===== src/rtl/forwarding_unit_gen_pkg.sv =====
// Shared definitions for the EXE-stage forwarding unit: select encoding,
// the shadow-pipeline entry layout and the select-width derivation.
package forwarding_unit_gen_pkg;

    // Select value meaning "take the operand from the register file".
    localparam int FWD_SEL_RF = 0;

    // Widest register address the shadow entries can hold. Narrower address
    // buses are zero-extended on entry, which keeps equality compares exact.
    localparam int FWD_MAX_ADDR_W = 8;

    // One in-flight writer as tracked by the shadow pipeline.
    typedef struct packed {
        logic                      valid;
        logic                      wb_en;
        logic                      is_load;
        logic [FWD_MAX_ADDR_W-1:0] dest;
    } shadow_entry_t;

    // Bits needed to encode "register file" plus stages 1..depth-1.
    function automatic int fwd_sel_w(input int depth);
        if (depth <= 2) begin
            return 1;
        end
        return $clog2(depth);
    endfunction

endpackage


===== src/rtl/forwarding_unit_gen_match_prio.sv =====
// Per-operand priority matcher: compares one ID source address against the
// forwarding candidates (EXE..stage DEPTH-2) and reports the youngest live
// writer, plus whether any matching writer is a load that is not ready yet.
module fwd_match_prio
    import forwarding_unit_gen_pkg::*;
#(
    parameter int DEPTH      = 3,
    parameter int LOAD_RDY   = 2,
    parameter int ZERO_NOFWD = 0,
    parameter int SEL_W      = 2
) (
    input  shadow_entry_t [DEPTH-2:0] cand_i,
    input  logic [FWD_MAX_ADDR_W-1:0] src_i,
    input  logic                      used_i,
    output logic                      hit_o,
    output logic [SEL_W-1:0]          idx_o,
    output logic                      load_haz_o
);

    logic [DEPTH-2:0] candLive;

    // A candidate is live when it will really write a register; register 0
    // is optionally treated as a hard-wired zero that never forwards.
    always_comb begin
        candLive = '0;
        for (int j = 0; j < DEPTH - 1; j++) begin
            candLive[j] = cand_i[j].valid & cand_i[j].wb_en &
                          ~((ZERO_NOFWD != 0) && (cand_i[j].dest == '0));
        end
    end

    // Scan oldest to youngest so the youngest matching writer wins the index;
    // the load hazard flag collects every matching not-yet-ready load.
    always_comb begin
        hit_o      = 1'b0;
        idx_o      = '0;
        load_haz_o = 1'b0;
        for (int j = DEPTH - 2; j >= 0; j--) begin
            if (used_i && candLive[j] && (cand_i[j].dest == src_i)) begin
                hit_o = 1'b1;
                idx_o = SEL_W'(j);
                if (cand_i[j].is_load && (j + 1 < LOAD_RDY)) begin
                    load_haz_o = 1'b1;
                end
            end
        end
    end

endmodule


===== src/rtl/forwarding_unit_gen.sv =====
// Parametrised EXE-stage forwarding unit. Tracks in-flight writers in a
// shadow pipeline, produces a registered forwarding select per EXE operand,
// raises a load-use stall toward IF/ID and counts stall cycles.
// The final (WB) stage is not stored: its writer is never a forwarding
// candidate because the register file is write-through, so only the
// DEPTH-1 compare stages need registers.
module forwarding_unit_gen
    import forwarding_unit_gen_pkg::*;
#(
    parameter int REG_ADDR_W = 4,
    parameter int NUM_SRC    = 3,
    parameter int DEPTH      = 3,
    parameter int SEL_W      = fwd_sel_w(DEPTH),
    parameter int LOAD_RDY   = 2,
    parameter int ZERO_NOFWD = 0,
    parameter int CNT_W      = 16
) (
    input  logic                          clk,
    input  logic                          rst,
    input  logic                          pipe_en,
    input  logic                          flush,
    input  logic                          fwd_en,
    input  logic                          id_valid,
    input  logic                          id_wb_en,
    input  logic                          id_is_load,
    input  logic [REG_ADDR_W-1:0]         id_dest,
    input  logic [NUM_SRC*REG_ADDR_W-1:0] id_src,
    input  logic [NUM_SRC-1:0]            id_src_used,
    output logic                          hazard_stall,
    output logic [NUM_SRC*SEL_W-1:0]      exe_sel,
    output logic [CNT_W-1:0]              stall_cnt
);

    localparam int NCAND = DEPTH - 1;

    shadow_entry_t [NCAND-1:0] shadow_q;
    shadow_entry_t [NCAND-1:0] shadow_d;
    logic [NUM_SRC*SEL_W-1:0]  exe_sel_q;
    logic [NUM_SRC*SEL_W-1:0]  exe_sel_d;
    logic [CNT_W-1:0]          stall_cnt_q;
    logic [CNT_W-1:0]          stall_cnt_d;

    logic [NUM_SRC-1:0]        opHit;
    logic [NUM_SRC-1:0]        opLoadHaz;
    logic [NUM_SRC-1:0]        opStall;
    logic [NUM_SRC*SEL_W-1:0]  opIdx;
    logic                      idAccept;

    genvar g;
    generate
        for (g = 0; g < NUM_SRC; g++) begin : gen_op
            logic [FWD_MAX_ADDR_W-1:0] srcAddr;
            assign srcAddr = FWD_MAX_ADDR_W'(id_src[g*REG_ADDR_W +: REG_ADDR_W]);

            fwd_match_prio #(
                .DEPTH      (DEPTH),
                .LOAD_RDY   (LOAD_RDY),
                .ZERO_NOFWD (ZERO_NOFWD),
                .SEL_W      (SEL_W)
            ) u_match (
                .cand_i     (shadow_q),
                .src_i      (srcAddr),
                .used_i     (id_src_used[g]),
                .hit_o      (opHit[g]),
                .idx_o      (opIdx[g*SEL_W +: SEL_W]),
                .load_haz_o (opLoadHaz[g])
            );
        end
    endgenerate

    // Stall when an operand depends on a writer whose data cannot be
    // bypassed yet; a flushed or empty ID slot never stalls.
    always_comb begin
        opStall      = fwd_en ? opLoadHaz : opHit;
        hazard_stall = id_valid & ~flush & (|opStall);
        idAccept     = id_valid & ~flush & ~hazard_stall;
    end

    // Advance the shadow pipeline; a rejected ID instruction becomes a bubble.
    always_comb begin
        shadow_d = shadow_q;
        for (int k = NCAND - 1; k >= 1; k--) begin
            shadow_d[k] = shadow_q[k-1];
        end
        shadow_d[0] = '0;
        if (idAccept) begin
            shadow_d[0].valid   = 1'b1;
            shadow_d[0].wb_en   = id_wb_en;
            shadow_d[0].is_load = id_is_load;
            shadow_d[0].dest    = FWD_MAX_ADDR_W'(id_dest);
        end
    end

    // Writer at compare stage j sits one stage further on once ID enters EXE.
    always_comb begin
        for (int i = 0; i < NUM_SRC; i++) begin
            exe_sel_d[i*SEL_W +: SEL_W] = SEL_W'(FWD_SEL_RF);
            if (idAccept && fwd_en && opHit[i]) begin
                exe_sel_d[i*SEL_W +: SEL_W] = opIdx[i*SEL_W +: SEL_W] + SEL_W'(1);
            end
        end
    end

    // Saturating count of cycles in which the pipeline really stalled.
    always_comb begin
        stall_cnt_d = stall_cnt_q;
        if (hazard_stall && (stall_cnt_q != {CNT_W{1'b1}})) begin
            stall_cnt_d = stall_cnt_q + CNT_W'(1);
        end
    end

    // State update: reset beats freeze, freeze holds everything.
    always_ff @(posedge clk) begin
        if (!rst) begin
            shadow_q    <= '0;
            exe_sel_q   <= '0;
            stall_cnt_q <= '0;
        end else if (pipe_en) begin
            shadow_q    <= shadow_d;
            exe_sel_q   <= exe_sel_d;
            stall_cnt_q <= stall_cnt_d;
        end
    end

    assign exe_sel   = exe_sel_q;
    assign stall_cnt = stall_cnt_q;

endmodule


===== config.mk =====
export PLATFORM = ihp-sg13g2
export DESIGN_NAME = forwarding_unit_gen
export DESIGN_NICKNAME = d
export VERILOG_FILES = /design/src/rtl/forwarding_unit_gen_pkg.sv /design/src/rtl/forwarding_unit_gen_match_prio.sv /design/src/rtl/forwarding_unit_gen.sv
export SDC_FILE = /design/constraint.sdc
export NUM_CORES = 1
export LEC_CHECK = 0
export BUFFER_PORTS_ARGS = -buffer_cell sg13g2_buf_4
export CAP_MARGIN = 30
export CORE_MARGIN = 20
export CORE_UTILIZATION = 55
export CTS_BUF_LIST = sg13g2_buf_16
export DETAILED_ROUTE_END_ITERATION = 8
export GPL_ROUTABILITY_DRIVEN = 0
export PLACE_DENSITY_LB_ADDON = 0.25
export SLEW_MARGIN = 20
export SYNTH_ARGS = -nofsm -noshare
export SYNTH_HDL_FRONTEND = slang
export SYNTH_SLANG_ARGS = --single-unit

===== constraint.sdc =====
create_clock -name clk -period 1.8 [get_ports clk]
set_input_delay 0.36 -clock clk [delete_from_list [all_inputs] [get_ports clk]]
set_output_delay 0.36 -clock clk [all_outputs]
set_load 0.01 [all_outputs]

===== ihp-sg13g2_excerpts/config.mk =====
# From ihp-sg13g2/config.mk (excerpt)
# A value set with ?= is a default, which the design's own settings replace.
export DONT_USE_CELLS += \
sg13g2_lgcp_1 \
sg13g2_sighold \
sg13g2_slgcp_1 \
sg13g2_dfrbp_2
export IO_PLACER_V ?= Metal2
export IO_PLACER_H ?= Metal3
export CORE_MARGIN ?= 17.5
export PLACE_DENSITY ?= 0.65
export MIN_ROUTING_LAYER    ?= Metal2
export MAX_ROUTING_LAYER    ?= Metal5

===== ihp-sg13g2_excerpts/tech.lef =====
# From ihp-sg13g2/lef/sg13g2_tech.lef (excerpt)
LAYER Metal2
  TYPE ROUTING ;
  DIRECTION VERTICAL ;
  PITCH 0.48 ;
  WIDTH 0.20 ;
END Metal2
LAYER Metal3
  TYPE ROUTING ;
  DIRECTION HORIZONTAL ;
  PITCH 0.42 ;
  WIDTH 0.20 ;
END Metal3
LAYER Metal4
  TYPE ROUTING ;
  DIRECTION VERTICAL ;
  PITCH 0.48 ;
  WIDTH 0.20 ;
END Metal4
LAYER Metal5
  TYPE ROUTING ;
  DIRECTION HORIZONTAL ;
  PITCH 0.42 ;
  WIDTH 0.20 ;
END Metal5
# From ihp-sg13g2/lef/sg13g2_stdcell.lef (excerpt)
SITE CoreSite
  CLASS CORE ;
  SIZE 0.48 BY 3.78 ;
END CoreSite

===== ihp-sg13g2_excerpts/setRC.tcl =====
# From ihp-sg13g2/setRC.tcl (excerpt)
# kohm/um and pF/um, for estimates until the routed wires are extracted.
set_layer_rc -layer Metal2 -resistance 2.53519E-03 -capacitance 1.69121E-04
set_layer_rc -layer Metal3 -resistance 1.54329E-03 -capacitance 1.82832E-04
set_layer_rc -layer Metal4 -resistance 6.31424E-04 -capacitance 1.66454E-04
set_layer_rc -layer Metal5 -resistance 6.84051E-04 -capacitance 8.57431E-05
set_wire_rc -signal -resistance 2.07259E-03 -capacitance 1.73072E-04
set_wire_rc -clock -resistance 2.48603E-03 -capacitance 1.44812E-04

===== ihp-sg13g2_excerpts/cells.lib =====
/* An excerpt, not the whole library; the values are those that the flow read. Cells: for some kinds
   of gate, the type with the most instances after synthesis of the first run. Some cells of the
   worst setup path after layout of the first run are included. Some of that path's arcs have their
   delay table, with only the index points near the path's slews and loads. Of an arc's conditions,
   only those that set its delay on the path are kept. The other tables are samples, cut to their
   first index points. Everything else is left out. */
/* ihp-sg13g2/lib/sg13g2_stdcell_typ_1p20V_25C.lib */
library (sg13g2_stdcell_typ_1p20V_25C) {
  delay_model : table_lookup;
  capacitive_load_unit (1,pf);
  leakage_power_unit : "1pW";
  time_unit : "1ns";
  voltage_unit : "1V";
  input_threshold_pct_fall : 50;
  input_threshold_pct_rise : 50;
  nom_temperature : 25;
  nom_voltage : 1.2;
  output_threshold_pct_fall : 50;
  output_threshold_pct_rise : 50;
  slew_lower_threshold_pct_fall : 20;
  slew_lower_threshold_pct_rise : 20;
  slew_upper_threshold_pct_fall : 80;
  slew_upper_threshold_pct_rise : 80;
  operating_conditions (sg13g2_stdcell_typ_1p20V_25C) {
    process : 1;
    temperature : 25;
    voltage : 1.2;
  }
  power_lut_template (POWER_7x7ds1) {
    variable_1 : input_transition_time;
    variable_2 : total_output_net_capacitance;
  }
  lu_table_template (TIMING_DELAY_7x7ds1) {
    variable_1 : input_net_transition;
    variable_2 : total_output_net_capacitance;
  }
  power_lut_template (passive_POWER_7x1ds1) {
    variable_1 : input_transition_time;
  }
  cell (sg13g2_a21o_1) {
    area : 12.7008;
    pin (X) {
      direction : "output";
      function : "((A1*A2)+B1)";
      max_capacitance : 0.3;
      timing () {
        related_pin : "B1";
        timing_sense : positive_unate;
        timing_type : combinational;
        when : "(A1 * !A2)";
        cell_rise (TIMING_DELAY_7x7ds1) {
          index_1 ("0.0966, 0.174");
          index_2 ("0.001, 0.0234, 0.039");
          values ( \
            "0.0869486, 0.154797, 0.198204", \
            "0.1082, 0.178382, 0.221807" \
          );
        }
      }
    }
    pin (A1) {
      direction : "input";
      capacitance : 0.00271758;
      rise_capacitance : 0.00270998;
      fall_capacitance : 0.00272519;
    }
    pin (A2) {
      direction : "input";
      capacitance : 0.00280734;
      rise_capacitance : 0.00285139;
      fall_capacitance : 0.00276328;
    }
    pin (B1) {
      direction : "input";
      capacitance : 0.00263163;
      rise_capacitance : 0.00269596;
      fall_capacitance : 0.00256731;
    }
  }
  cell (sg13g2_a21oi_1) {
    area : 9.072;
    pin (Y) {
      direction : "output";
      function : "!((A1*A2)+B1)";
      max_capacitance : 0.3;
      timing () {
        related_pin : "A1";
        timing_sense : negative_unate;
        timing_type : combinational;
        cell_rise (TIMING_DELAY_7x7ds1) {
          index_1 ("0.0966, 0.174, 0.3294, 0.6408");
          index_2 ("0.001, 0.0234");
          values ( \
            "0.0726478, 0.211162", \
            "0.0867366, 0.238452", \
            "0.104241, 0.286579", \
            "0.123357, 0.362764" \
          );
        }
      }
    }
    pin (A1) {
      direction : "input";
      capacitance : 0.00301392;
      rise_capacitance : 0.00298592;
      fall_capacitance : 0.00304192;
    }
    pin (A2) {
      direction : "input";
      capacitance : 0.00304949;
      rise_capacitance : 0.00309582;
      fall_capacitance : 0.00300316;
    }
    pin (B1) {
      direction : "input";
      capacitance : 0.00287829;
      rise_capacitance : 0.0029488;
      fall_capacitance : 0.00280779;
    }
  }
  cell (sg13g2_and2_1) {
    area : 9.072;
    cell_leakage_power : 137.61;
    pin (X) {
      direction : "output";
      function : "(A*B)";
      max_capacitance : 0.3;
      timing () {
        related_pin : "B";
        timing_sense : positive_unate;
        timing_type : combinational;
        cell_rise (TIMING_DELAY_7x7ds1) {
          index_1 ("0.0186, 0.0966");
          index_2 ("0.001, 0.0234");
          values ( \
            "0.0708644, 0.139707", \
            "0.101782, 0.171414" \
          );
        }
      }
    }
    pin (A) {
      direction : "input";
      capacitance : 0.00254256;
      rise_capacitance : 0.00254437;
      fall_capacitance : 0.00254074;
    }
    pin (B) {
      direction : "input";
      capacitance : 0.00253612;
      rise_capacitance : 0.0025895;
      fall_capacitance : 0.00248274;
    }
  }
  cell (sg13g2_and4_1) {
    area : 14.5152;
    pin (X) {
      direction : "output";
      function : "(A*B*C*D)";
      max_capacitance : 0.3;
      timing () {
        related_pin : "D";
        timing_sense : positive_unate;
        timing_type : combinational;
        cell_rise (TIMING_DELAY_7x7ds1) {
          index_1 ("0.0186, 0.0966");
          index_2 ("0.001, 0.0234, 0.039");
          values ( \
            "0.139669, 0.222515, 0.268042", \
            "0.167619, 0.250848, 0.296248" \
          );
        }
      }
    }
    pin (A) {
      direction : "input";
      capacitance : 0.00236977;
      rise_capacitance : 0.0023564;
      fall_capacitance : 0.00238314;
    }
    pin (B) {
      direction : "input";
      capacitance : 0.00249579;
      rise_capacitance : 0.00253026;
      fall_capacitance : 0.00246131;
    }
    pin (C) {
      direction : "input";
      capacitance : 0.00249119;
      rise_capacitance : 0.00253497;
      fall_capacitance : 0.00244741;
    }
    pin (D) {
      direction : "input";
      capacitance : 0.00249915;
      rise_capacitance : 0.00255237;
      fall_capacitance : 0.00244592;
    }
  }
  cell (sg13g2_buf_4) {
    area : 14.5152;
    pin (X) {
      direction : "output";
      function : "A";
      max_capacitance : 1.2;
      timing () {
        related_pin : "A";
        timing_sense : positive_unate;
        timing_type : combinational;
        cell_rise (TIMING_DELAY_7x7ds1) {
          index_1 ("0.0186, 0.0966, 0.174");
          index_2 ("0.001, 0.0936");
          values ( \
            "0.0708627, 0.146472", \
            "0.112562, 0.189354", \
            "0.142069, 0.221334" \
          );
        }
      }
    }
    pin (A) {
      direction : "input";
      capacitance : 0.00370215;
      rise_capacitance : 0.0038592;
      fall_capacitance : 0.00354511;
    }
  }
  cell (sg13g2_dfrbpq_1) {
    area : 48.9888;
    cell_leakage_power : 510.516;
    pin (Q) {
      direction : "output";
      function : "IQ";
      max_capacitance : 0.3;
    }
    pin (CLK) {
      direction : "input";
      capacitance : 0.00276968;
      rise_capacitance : 0.00296935;
      fall_capacitance : 0.00253673;
      internal_power () {
        rise_power (passive_POWER_7x1ds1) {
          index_1 ("0.0186, 0.0966");
          values ( \
            "0.0110468, 0.0106605" \
          );
        }
      }
    }
    pin (D) {
      direction : "input";
      capacitance : 0.00141962;
      rise_capacitance : 0.00140953;
      fall_capacitance : 0.00142972;
    }
    pin (RESET_B) {
      direction : "input";
      capacitance : 0.00508666;
      rise_capacitance : 0.00509659;
      fall_capacitance : 0.00507838;
    }
    ff (IQ,IQN) {
      clear : "RESET_B'";
      clocked_on : "CLK";
      next_state : "D";
    }
  }
  cell (sg13g2_nand2_1) {
    area : 7.2576;
    cell_leakage_power : 81.2456;
    pin (Y) {
      direction : "output";
      function : "!(A*B)";
      max_capacitance : 0.3;
      internal_power () {
        related_pin : "B";
        rise_power (POWER_7x7ds1) {
          index_1 ("0.0186, 0.0966");
          index_2 ("0.001, 0.0234, 0.039");
          values ( \
            "0.00191815, 0.00206323, 0.00203896", \
            "0.00176814, 0.00192937, 0.00193448" \
          );
        }
      }
    }
    pin (A) {
      direction : "input";
      capacitance : 0.00288593;
      rise_capacitance : 0.00292764;
      fall_capacitance : 0.00284422;
    }
    pin (B) {
      direction : "input";
      capacitance : 0.00297812;
      rise_capacitance : 0.00309603;
      fall_capacitance : 0.0028602;
    }
  }
  cell (sg13g2_nand4_1) {
    area : 10.8864;
    pin (Y) {
      direction : "output";
      function : "!(A*B*C*D)";
      max_capacitance : 0.3;
      timing () {
        related_pin : "A";
        timing_sense : negative_unate;
        timing_type : combinational;
        cell_fall (TIMING_DELAY_7x7ds1) {
          index_1 ("0.0186, 0.0966, 0.174");
          index_2 ("0.001, 0.0234");
          values ( \
            "0.0571422, 0.23621", \
            "0.0832838, 0.269501", \
            "0.101703, 0.302745" \
          );
        }
      }
    }
    pin (A) {
      direction : "input";
      capacitance : 0.00287103;
      rise_capacitance : 0.00290247;
      fall_capacitance : 0.00283958;
    }
    pin (B) {
      direction : "input";
      capacitance : 0.00301034;
      rise_capacitance : 0.00310698;
      fall_capacitance : 0.00291369;
    }
    pin (C) {
      direction : "input";
      capacitance : 0.00302907;
      rise_capacitance : 0.00313842;
      fall_capacitance : 0.00291972;
    }
    pin (D) {
      direction : "input";
      capacitance : 0.00299934;
      rise_capacitance : 0.00312127;
      fall_capacitance : 0.00287742;
    }
  }
  cell (sg13g2_nor2_1) {
    area : 7.2576;
    cell_leakage_power : 82.9235;
    pin (Y) {
      direction : "output";
      function : "!(A+B)";
      max_capacitance : 0.3;
    }
    pin (A) {
      direction : "input";
      capacitance : 0.00304068;
      rise_capacitance : 0.00301218;
      fall_capacitance : 0.00306918;
    }
    pin (B) {
      direction : "input";
      capacitance : 0.00291906;
      rise_capacitance : 0.00299277;
      fall_capacitance : 0.00284534;
    }
  }
  cell (sg13g2_xnor2_1) {
    area : 14.5152;
    pin (Y) {
      direction : "output";
      function : "!(A^B)";
      max_capacitance : 0.3;
      timing () {
        related_pin : "B";
        timing_sense : positive_unate;
        timing_type : combinational;
        when : "A";
        cell_rise (TIMING_DELAY_7x7ds1) {
          index_1 ("0.0186, 0.0966");
          index_2 ("0.001, 0.0234");
          values ( \
            "0.0680719, 0.134896", \
            "0.100331, 0.168662" \
          );
        }
      }
    }
    pin (A) {
      direction : "input";
      capacitance : 0.00562179;
      rise_capacitance : 0.00565498;
      fall_capacitance : 0.0055886;
    }
    pin (B) {
      direction : "input";
      capacitance : 0.00508831;
      rise_capacitance : 0.00510961;
      fall_capacitance : 0.00506701;
    }
  }
}

## Use of the excerpt's cells after synthesis of the first run

Instances and area:

| cell type | number | total area (um^2) |
|---|---|---|
| nand2_1 | 36 | 261.3 |
| dfrbpq_1 | 35 | 1,714.6 |
| nor2_1 | 20 | 145.2 |
| and2_1 | 19 | 172.4 |
| a21oi_1 | 11 | 99.8 |
| xnor2_1 | 9 | 130.6 |
| nand4_1 | 8 | 87.1 |
| and4_1 | 7 | 101.6 |
| buf_4 | 4 | 58.1 |
| a21o_1 | 4 | 50.8 |
| types not in the excerpt (20) | 97 | 1,197.4 |
| total | 250 | 4,018.7 |

## Worst setup path after layout of the first run, arc by arc

With extracted wires. A load is pins plus wire; the timer also models wire resistance, so a delay can differ from the table's value at that load.

- Path kind: input-to-output
- Arrival at the input port: 0.3600 ns

Arc by arc:

| cell type | arc | edges | input wire delay (ns) | input transition (ns) | load capacitance (pF) | cell delay (ns) | arrival at the output (ns) |
|---|---|---|---|---|---|---|---|
| buf_4 | A to X | rise to rise | 0.0000 | 0.0001 | 0.0142 | 0.0716 | 0.4316 |
| xnor2_1 | B to Y | rise to rise | 0.0002 | 0.0302 | 0.0037 | 0.0809 | 0.5128 |
| and4_1 | D to X | rise to rise | 0.0000 | 0.0674 | 0.0061 | 0.1759 | 0.6888 |
| nand4_1 | A to Y | rise to fall | 0.0001 | 0.0495 | 0.0143 | 0.1751 | 0.8640 |
| a21oi_1 | A1 to Y | fall to rise | 0.0002 | 0.1872 | 0.0111 | 0.1580 | 1.0222 |
| a21o_1 | B1 to X | rise to rise | 0.0001 | 0.1215 | 0.0122 | 0.1279 | 1.1501 |
| and2_1 | B to X | rise to rise | 0.0002 | 0.0624 | 0.0046 | 0.0995 | 1.2498 |
| buf_4 | A to X | rise to rise | 0.0000 | 0.0340 | 0.0140 | 0.0897 | 1.3396 |

- Data arrival time: 1.3398 ns
- Required time: 1.4400 ns
- Slack: 0.1002 ns

==> results.ini, run 1 <==
[outcome]
outcome=finished clean

[critical_path]
worst_path_most_repeated_cell=buf_4
cp-end-kind=output port
cp_max_fo=3
rr_worst_depth=8
cp-startpoint=id_src[3]
critPathRequiredTime_ns=1.44
crit_cells=8
cp_top_family=simple AND/OR/NAND/NOR gates
slowest_delay_ns=0.18
crit_buf_inv=2
arrival_ns=1.34
critPathCapture=hazard_stall
r2r_end=stall_cnt[1]$_SDFFE_PN0P_
crit_type=input port to output port
r2r-start=shadow_d[11]$_SDFFE_PN0P_
r2r_slack_ns=0.24
cpMaxStageDelayCell=and4_1
worstSetupStartpointType=input port
crit_chain=buf_4 -> xnor2_1 -> and4_1 -> nand4_1 -> a21oi_1 -> a21o_1 -> and2_1 -> buf_4

[clock_tree]
clock_latency_ns=0.16
path_clk_slew_ns=0.02
cts_tree=built
clock_path_buffers=2
cts_max_level=3
post_cts_resized=0
numCtsBuffers=9
clock-sinks=35
cts_root_buf=buf_16

[timing]
setup_viol=0
rsz0062_at_grt=false
min_period_ns=1.70
fin_crit_sh_pct=94.4
fin_skew_ns=0.00346
slew_headroom_pct=90.8
clock.fmax_mhz=588
tightest_slew_ns=0.231
fin_tns_setup_ns=0
drv_slew=0
hold_violations=0
drv_fanout=0

[drt]
totalWireLength_um=8340
drtIter0Drc=101
drc=0
ant_nets=0
vias_per_cell=5.67
first_pass_iters=4
wl_per_cell_um=23.4
vias=2024

[floorplan]
ios=50
die_h_um=125
die_area_mm2=0.0157
die_w_um=125
rows=21
nWellTaps=0
start_util_pct=59.6
coreArea_mm2=0.00674

[pwr]
power_uw=2170
internal_power_uw=1840
ir_drop_uv=4690
comb_power_share_pct=4.5
clkPwrFrac_pct=46.3
switchingPower_uw=328
pwr-share-seq_pct=49.2
swShare_pct=15.1
p_leak_uw=0.126
power_density_mw_per_mm2=403

[grt]
grt_max_degree=9
grt_pass1_vias=2062
grt_usage_pct=7.63
grt_pass1_wl_um=13300
antenna_found_initial=0
overflow=0

[synth]
ys_types=30
synth-seq-cells=35
syn_avg_cell_area_um2=16.1
ys_seq_area_share_pct=42.7
syn_area_mm2=0.00402
synth_ff_type=dfrbpq_1
yosys_warnings=1
syn_inst=250

[hold_path]
min_path_type=flop to flop

[final_layout]
syn2layout_area_growth_pct=34.0
num_antenna_cells=0
most-common-layout-cells=50 x buf_4, 36 x nand2_1, 35 x dfrbpq_1, 35 x tiehi, 20 x nor2_1
layout_commonest_cell=buf_4
drive_gt1_share_pct=19.9
fin_nets=381

[placed_design]
port-buffer-count=49
dp_hpwl_um=6540

[run]
maxCapViolCount=0

-- cells in the mapped netlist, drive strengths merged (4+ instances only) --
library cell | n | area [um2]
nand2 | 36 | 261
dfrbpq | 35 | 1710
a21oi | 21 | 245
nor2 | 20 | 145
and2 | 19 | 172
xor2 | 15 | 218
mux2 | 13 | 236
o21ai | 13 | 118
nand3 | 10 | 90.7
buf | 9 | 167
inv | 9 | 49.0
xnor2 | 9 | 131
nand4 | 8 | 87.1
and4 | 7 | 102
nor3 | 7 | 63.5
a21o | 4 | 50.8
a22oi | 4 | 43.4
-- logic make-up (layout without fill, tap and decap cells) --
family | after synthesis | count (layout) | share of synthesized area, %
mux | 13 | 13 | 5.87
simple gates | 114 | 114 | 24.8
compound gates | 44 | 44 | 12.1
other cells | 1 | 35 | 0.181
xor+xnor | 24 | 24 | 8.67
buf+inv | 19 | 92 | 5.73
flops | 35 | 35 | 42.7
-- final cells by class --
cell class | instances | area, um2
Clock buffer | 9 | 408
Clock inverter | 5 | 27.2
Fill cell | 283 | 1360
Inverter | 9 | 49.0
Multi-Input combinational cell | 195 | 2070
Sequential cell | 35 | 1710
Tie cell | 35 | 254
Timing Repair Buffer | 69 | 865
-- state kept, by name (all words and copies together) (netlist names) --
register and count:
stall_cnt 16, shadow_d 7, exe_sel 6, shadow_q 6
-- worst min-delay path: stages, from the launching register on --
cell	delay, ns
dfrbpq_1	0.17
nand2_1	0.04
o21ai_1	0.04
-- through the flow --
step,util [%],cells,area (um2),hold WS [ns],setup slack (ns)
finish,79.8,357,5390,0.289,0.100
global route,79.8,357,5390,0.315,0.0154
CTS,79.7,356,5380,0.287,0.0816
detailed placement,73.3,342,4940,0.279,0.135
global placement,73.3,342,4940,0.276,0.148
floorplan,-,284,4270,0.269,0.236
-- layer usage --
| metal | GRT usage [%] | wire length (um) | part of all wire (%) |
|---|---|---|---|
| Metal5 | 0 | 0 | 0 |
| Metal4 | 0 | 175 | 2.1 |
| Metal3 | 11.5 | 3650 | 44 |
| Metal2 | 20.2 | 4510 | 54 |
-- worst min-delay path by stage --
stage / from / end / slack, ns / cells after the start
floorplan: shadow_d[19]$_SDFFE_PN0P_ / shadow_d[19]$_SDFFE_PN0P_ / 0.27 / 2
global placement: exe_sel[1]$_SDFFE_PN0P_ / exe_sel[1]$_SDFFE_PN0P_ / 0.28 / 2
detailed placement: exe_sel[3]$_SDFFE_PN0P_ / exe_sel[3]$_SDFFE_PN0P_ / 0.28 / 2
CTS: exe_sel[3]$_SDFFE_PN0P_ / exe_sel[3]$_SDFFE_PN0P_ / 0.29 / 2
global route: exe_sel[3]$_SDFFE_PN0P_ / exe_sel[3]$_SDFFE_PN0P_ / 0.31 / 2
finish: exe_sel[3]$_SDFFE_PN0P_ / exe_sel[3]$_SDFFE_PN0P_ / 0.29 / 2
-- what timing repair did --
item,4_1_cts,5_1_grt
setup buffers,0,1
endpoints found under the setup margin,0,1
hold buffers,0,0
hold endpoints to repair,0,0
-- power groups by stage --
stage | combinational (uW) | clock [uW] | sequential (uW)
final | 98.5 | 1000 | 1070
after global routing | 107 | 1040 | 1070
after CTS | 95.6 | 1010 | 1070
after detailed placement | 94.3 | 0 | 1070
after global placement | 90.7 | 0 | 1070
after floorplan | 47.7 | 0 | 1070
No activity file was read; power rests on OpenSTA's default activity.
==> inputs of run 2 (changes only) <==
- ABC_AREA: unset -> 1
==> run 2 against run 1 <==
Cell count grew 4.8%. Critical path depth grew 4. Largest power group unchanged. Sequential power is essentially flat. Die area shrank 4.8%. Clock skew is essentially flat. Clock-buffer cell count is the same. Wire length shrank 7.5%. Global-route usage shrank 0.43 points. Highest routed layer unchanged. Critical path type is now flop to flop. Worst setup slack gained 0.0085 ns. Worst hold slack gained 0.022 ns.
==> results.ini, run 2 <==
[grt]
overflow=0
grt_pass1_wl_um=12200
grt_usage_pct=7.20
grt_max_degree=9
antenna_found_initial=0
grt_pass1_vias=2005

[timing]
drv_slew=0
slew_headroom_pct=92.9
drv_fanout=0
setup_viol=0
fin_skew_ns=0.00350
tightest_slew_ns=0.178
min_period_ns=1.69
hold_violations=0
worst_slack_ns=0.109
clock.fmax_mhz=591
fin_crit_sh_pct=94.0

[floorplan]
nWellTaps=0
ios=50
die_area_mm2=0.0150
rows=21
coreArea_mm2=0.00652
die_w_um=122
die_h_um=122
start_util_pct=57.3

[placed_design]
dp_hpwl_um=6120
port-buffer-count=49
post-place-ws_ns=0.00767
postPlaceCellArea_mm2=0.00474

[final_layout]
regArea_mm2=0.00171
multi_input_area_mm2=0.00173
drive_gt1_share_pct=17.4
largest_register_ff_count=16
num_antenna_cells=0
syn2layout_area_growth_pct=39.2
design_area_mm2=0.00520
fin_nets=398
layout_commonest_cell=buf_4
nFillCells=278
most-common-layout-cells=49 x buf_4, 35 x inv_1, 35 x dfrbpq_1, 35 x tiehi, 33 x nor2_1

[critical_path]
crit_buf_inv=2
critPathRequiredTime_ns=1.84
cp-end-kind=flop
cp-startpoint=stall_cnt[2]$_SDFFE_PN0P_
cp_top_family=simple AND/OR/NAND/NOR gates
slowest_delay_ns=0.21
cp_max_fo=7
worstSetupStartpointType=flop
crit_type=flop to flop
cpMaxStageDelayCell=dfrbpq_1
arrival_ns=1.73
worst_path_most_repeated_cell=nand3_1
crit_chain=nand3_1 -> nor3_2 -> nand4_1 -> buf_2 -> nor2_2 -> nand3_1 -> nor3_2 -> nand3_1 -> buf_1 -> nand3_1 -> nand2_1 -> nor2_1
r2r-start=stall_cnt[2]$_SDFFE_PN0P_

[pwr]
power_uw=2190
power_density_mw_per_mm2=422
p_leak_uw=0.118
ir_drop_uv=3270

[clock_tree]
path_clk_slew_ns=0.02
numCtsBuffers=9
cts_max_level=3
clock_path_buffers=2
clock-sinks=35
clock_latency_ns=0.16
cts_root_buf=buf_16
cts_tree=built

[drt]
drt-metal2-wl_um=4340
vias=1981
metal3_length_um=3100
drtIter0Drc=125
totalWireLength_um=7710
top_layer=Metal4
drc=0
vias_per_cell=5.30
ant_nets=0
wl_metal4_um=270
wl_per_cell_um=20.6
first_pass_iters=4

[synth]
yosys.area.top_type=dfrbpq_1
synth_common_cells=35 x dfrbpq_1, 33 x nor2_1, 30 x inv_1, 28 x nand2_1
ys_types=23
yosysMostFrequentCell=dfrbpq_1
syn_inst=261
syn_area_mm2=0.00374
syn_avg_cell_area_um2=14.3
synth.area.top_cells=dfrbpq_1 46%, nor2_1 6.4%, a21oi_1 6.3%
netlist.area_leader.share_pct=45.9
synth-seq-cells=35
yosys_warnings=1
ys_seq_area_share_pct=45.9
synth_ff_type=dfrbpq_1

[hold_path]
min-delay-start=stall_cnt[7]$_SDFFE_PN0P_
min_path_type=flop to flop

[outcome]
outcome=finished clean

[run]
maxCapViolCount=0

## run 2: cell count changes after synthesis, moves of 8 or more
| cell | delta |
|---|---|
| inv_1 | +21 |
| and2_1 | -17 |
| nand3_1 | +16 |
| a21oi_1 | +15 |
| mux2_1 | -13 |
| nor2_1 | +13 |
| a21oi_2 | -10 |
| nor2b_1 | +10 |
| nand2_1 | -8 |
## run 2: worst paths after layout
check | endpoint | slack (ns) | depth (start not counted)
min | stall_cnt[7]$_SDFFE_PN0P_ | 0.31 | 2
max | stall_cnt[9]$_SDFFE_PN0P_ | 0.11 | 12
max reg2reg | stall_cnt[9]$_SDFFE_PN0P_ | 0.11 | 12
min reg2reg | stall_cnt[7]$_SDFFE_PN0P_ | 0.31 | 2
## run 2: cell type report
class	count	area share [%]
Tie cell	35	4.88
Timing Repair Buffer	74	17.3
Multi-Input combinational cell	185	33.2
Sequential cell	35	33.0
Clock inverter	5	0.523
Clock buffer	9	7.85
Inverter	31	3.28
## run 2: logic make-up after synthesis
logic type / after synthesis / synth area share, %
flops: 35 / 45.9
other cells: 1 / 0.194
buf+inv: 40 / 7.63
compound gates: 38 / 9.51
xor+xnor: 22 / 8.55
simple gates: 125 / 28.2
## run 2: report_power, final
group | switching, uW | total [uW] | internal (uW)
Combinational | 50.9 | 104 | 53.1
Clock | 281 | 1010 | 733
Sequential | 9.13 | 1080 | 1070
Total | 341 | 2190 | 1850
## run 2: what timing repair did
item | 4_1_cts | 5_1_grt
setup buffers | 0 | 3
resized for setup | 0 | 2
hold buffers | 0 | 0
endpoints found under the setup margin | 0 | 12
## run 2: worst register-to-register path: cells and delay by family (launching register included)
kind	cells	stage delay (ns)
and+or+nand+nor	10	1.06
DFF	1	0.21
buffers and inverters	2	0.29
## run 2: per-layer routing
layer / global-route usage [%] / vias up
Metal1: - / 1073
Metal3: 9.82 / 48
Metal2: 20.4 / 860
Metal5: 0 / -
Metal4: 0 / 0
## run 2: stage by stage
step / hold WS, ns / TNS [ns] / cells / utilization [%]
floorplan: 0.300 / 0 / 295 / -
global placement: 0.299 / 0 / 357 / 72.7
detailed placement: 0.304 / 0 / 357 / 72.7
CTS: 0.313 / 0 / 371 / 79.4
global route: 0.334 / -0.230 / 374 / 79.8
finish: 0.311 / 0 / 374 / 79.8
==> inputs of run 3 (changes only) <==
- clock period: 1.8 -> 1.9 ns (I/O delays scaled with it)
==> run 3 against run 2 <==
Register-to-register slack improved by 0.07 ns. Non-clock buffer count decreased by 5. Final area decreased by 0.63%. Critical path type unchanged. Fmax decreased by 1.8%. Critical endpoint is now stall_cnt[5]$_SDFFE_PN0P_. Sequential power decreased by 6%. Worst setup slack improved by 0.069 ns. Cell count decreased by 1.3%. Via count increased by 2.3%.
==> results.ini, run 3 (synthesis results as in run 2) <==
[timing]
setup_viol=0
whs_ns=0.311
drv_slew=0
fin_skew_ns=0.00444
clock.fmax_mhz=581
hold_violations=0
drv_fanout=0
fin_crit_sh_pct=90.7
worst_slack_ns=0.177
slew_headroom_pct=92.1
tightest_slew_ns=0.199
min_period_ns=1.72

[placed_design]
postPlaceCellArea_mm2=0.00470
dp_hpwl_um=6160
port-buffer-count=49
post-place-ws_ns=0.0625

[clock_tree]
cts_root_buf=buf_16
clock_path_buffers=2
cts_max_level=3
cts_hold_buf=0
clock_latency_ns=0.16
path_clk_slew_ns=0.02
numCtsBuffers=9
cts_tree=built
clock-sinks=35

[final_layout]
syn2layout_area_growth_pct=38.4
most-common-layout-cells=49 x buf_4, 35 x inv_1, 35 x dfrbpq_1, 35 x tiehi, 33 x nor2_1
fin_nets=393
design_area_mm2=0.00517
drive_gt1_share_pct=17.3
post-route-util_pct=79.3
num_antenna_cells=0
layout_commonest_cell=buf_4
largest_register_ff_count=16

[floorplan]
die_h_um=122
coreArea_mm2=0.00652
die_area_mm2=0.0150
start_util_pct=57.3
ios=50
nWellTaps=0
die_w_um=122
rows=21

[drt]
wl_per_cell_um=21.4
ant_nets=0
vias=2027
first_pass_iters=4
drtIter0Drc=89
drc=0
vias_per_cell=5.49
totalWireLength_um=7910

[critical_path]
r2r_slack_ns=0.18
critPathRequiredTime_ns=1.95
worstSetupStartpointType=flop
arrival_ns=1.77
worst_path_most_repeated_cell=nand3_1
crit_chain=nand3_1 -> nor3_2 -> nand4_1 -> buf_2 -> nor2_2 -> nand3_1 -> nor3_2 -> nand3_1 -> buf_1 -> nand2_1 -> nand2b_1 -> and2_1
cp_max_fo=6
crit_type=flop to flop
cpMaxStageDelayCell=dfrbpq_1
slowest_delay_ns=0.21
cp-end-kind=flop

[grt]
grt_pass1_vias=1954
antenna_found_initial=0
use_metal3_pct=9.77
grt-busiest-layer=Metal2
grtUsagemetal4_pct=0
grt_usage_pct=7.30
grt_max_degree=9
overflow=0
globalRoutemetal2Util_pct=20.9
grt_pass1_wl_um=12400

[pwr]
p_leak_uw=0.121
ir_drop_uv=5320
power_density_mw_per_mm2=401

[run]
maxCapViolCount=0

[hold_path]
min_path_type=flop to flop

[outcome]
outcome=finished clean

-- run 3: cell types whose count changed in the layout (fill, tap and decap cells not counted), sizes merged --
cell / previous run / this run
buf: 83 / 78
-- run 3: timing repair --
| item | 4_1_cts | 5_1_grt |
|---|---|---|
| resized for setup | 0 | 1 |
| setup buffers | 0 | 3 |
| setup endpoints to repair | 0 | 16 |
-- run 3: per-layer routing --
metal | vias up | wire length, um | part of all wire [%]
Metal5 | - | 0 | 0
Metal3 | 61 | 3090 | 39
Metal4 | 0 | 346 | 4.4
Metal2 | 899 | 4470 | 56
Metal1 | 1067 | - | -
-- run 3: metrics by stage --
| stage | power (uW) | TNS, ns | cells |
|---|---|---|---|
| after floorplan | 1080 | 0 | 295 |
| after global placement | 1120 | 0 | 352 |
| after detailed placement | 1120 | 0 | 352 |
| after CTS | 2080 | 0 | 366 |
| after global routing | 2130 | -0.00655 | 369 |
| final | 2070 | 0 | 369 |
-- run 3: path summary, 6_finish.rpt --
check                                                from                         to  cells past startpoint
worst max-delay path            stall_cnt[2]$_SDFFE_PN0P_  stall_cnt[5]$_SDFFE_PN0P_                     12
worst min-delay path            stall_cnt[7]$_SDFFE_PN0P_  stall_cnt[7]$_SDFFE_PN0P_                      2
worst max register to register  stall_cnt[2]$_SDFFE_PN0P_  stall_cnt[5]$_SDFFE_PN0P_                     12
worst min register to register  stall_cnt[7]$_SDFFE_PN0P_  stall_cnt[7]$_SDFFE_PN0P_                      2
-- run 3: layout make-up --
| class | count | area, um2 |
|---|---|---|
| multi-input cells | 185 | 1740 |
| flip-flops and latches | 35 | 1710 |
| fillers | 279 | 1350 |
| repair buffers | 69 | 858 |
| clock buffers | 9 | 408 |
| tie cells | 35 | 254 |
| inverters | 31 | 171 |
| clock inverters | 5 | 27.2 |
-- run 3: critical path: cells and delay by family, from the launching register on --
family	cells	cell delay [ns]
simple gates	10	1.11
flops	1	0.21
buf+inv	2	0.29
-- run 3: where the power goes --
group / switching (uW) / total (uW) / internal [uW]
Combinational: 49.8 / 100 / 50.3
Sequential: 8.64 / 1020 / 1010
Clock: 260 / 954 / 694
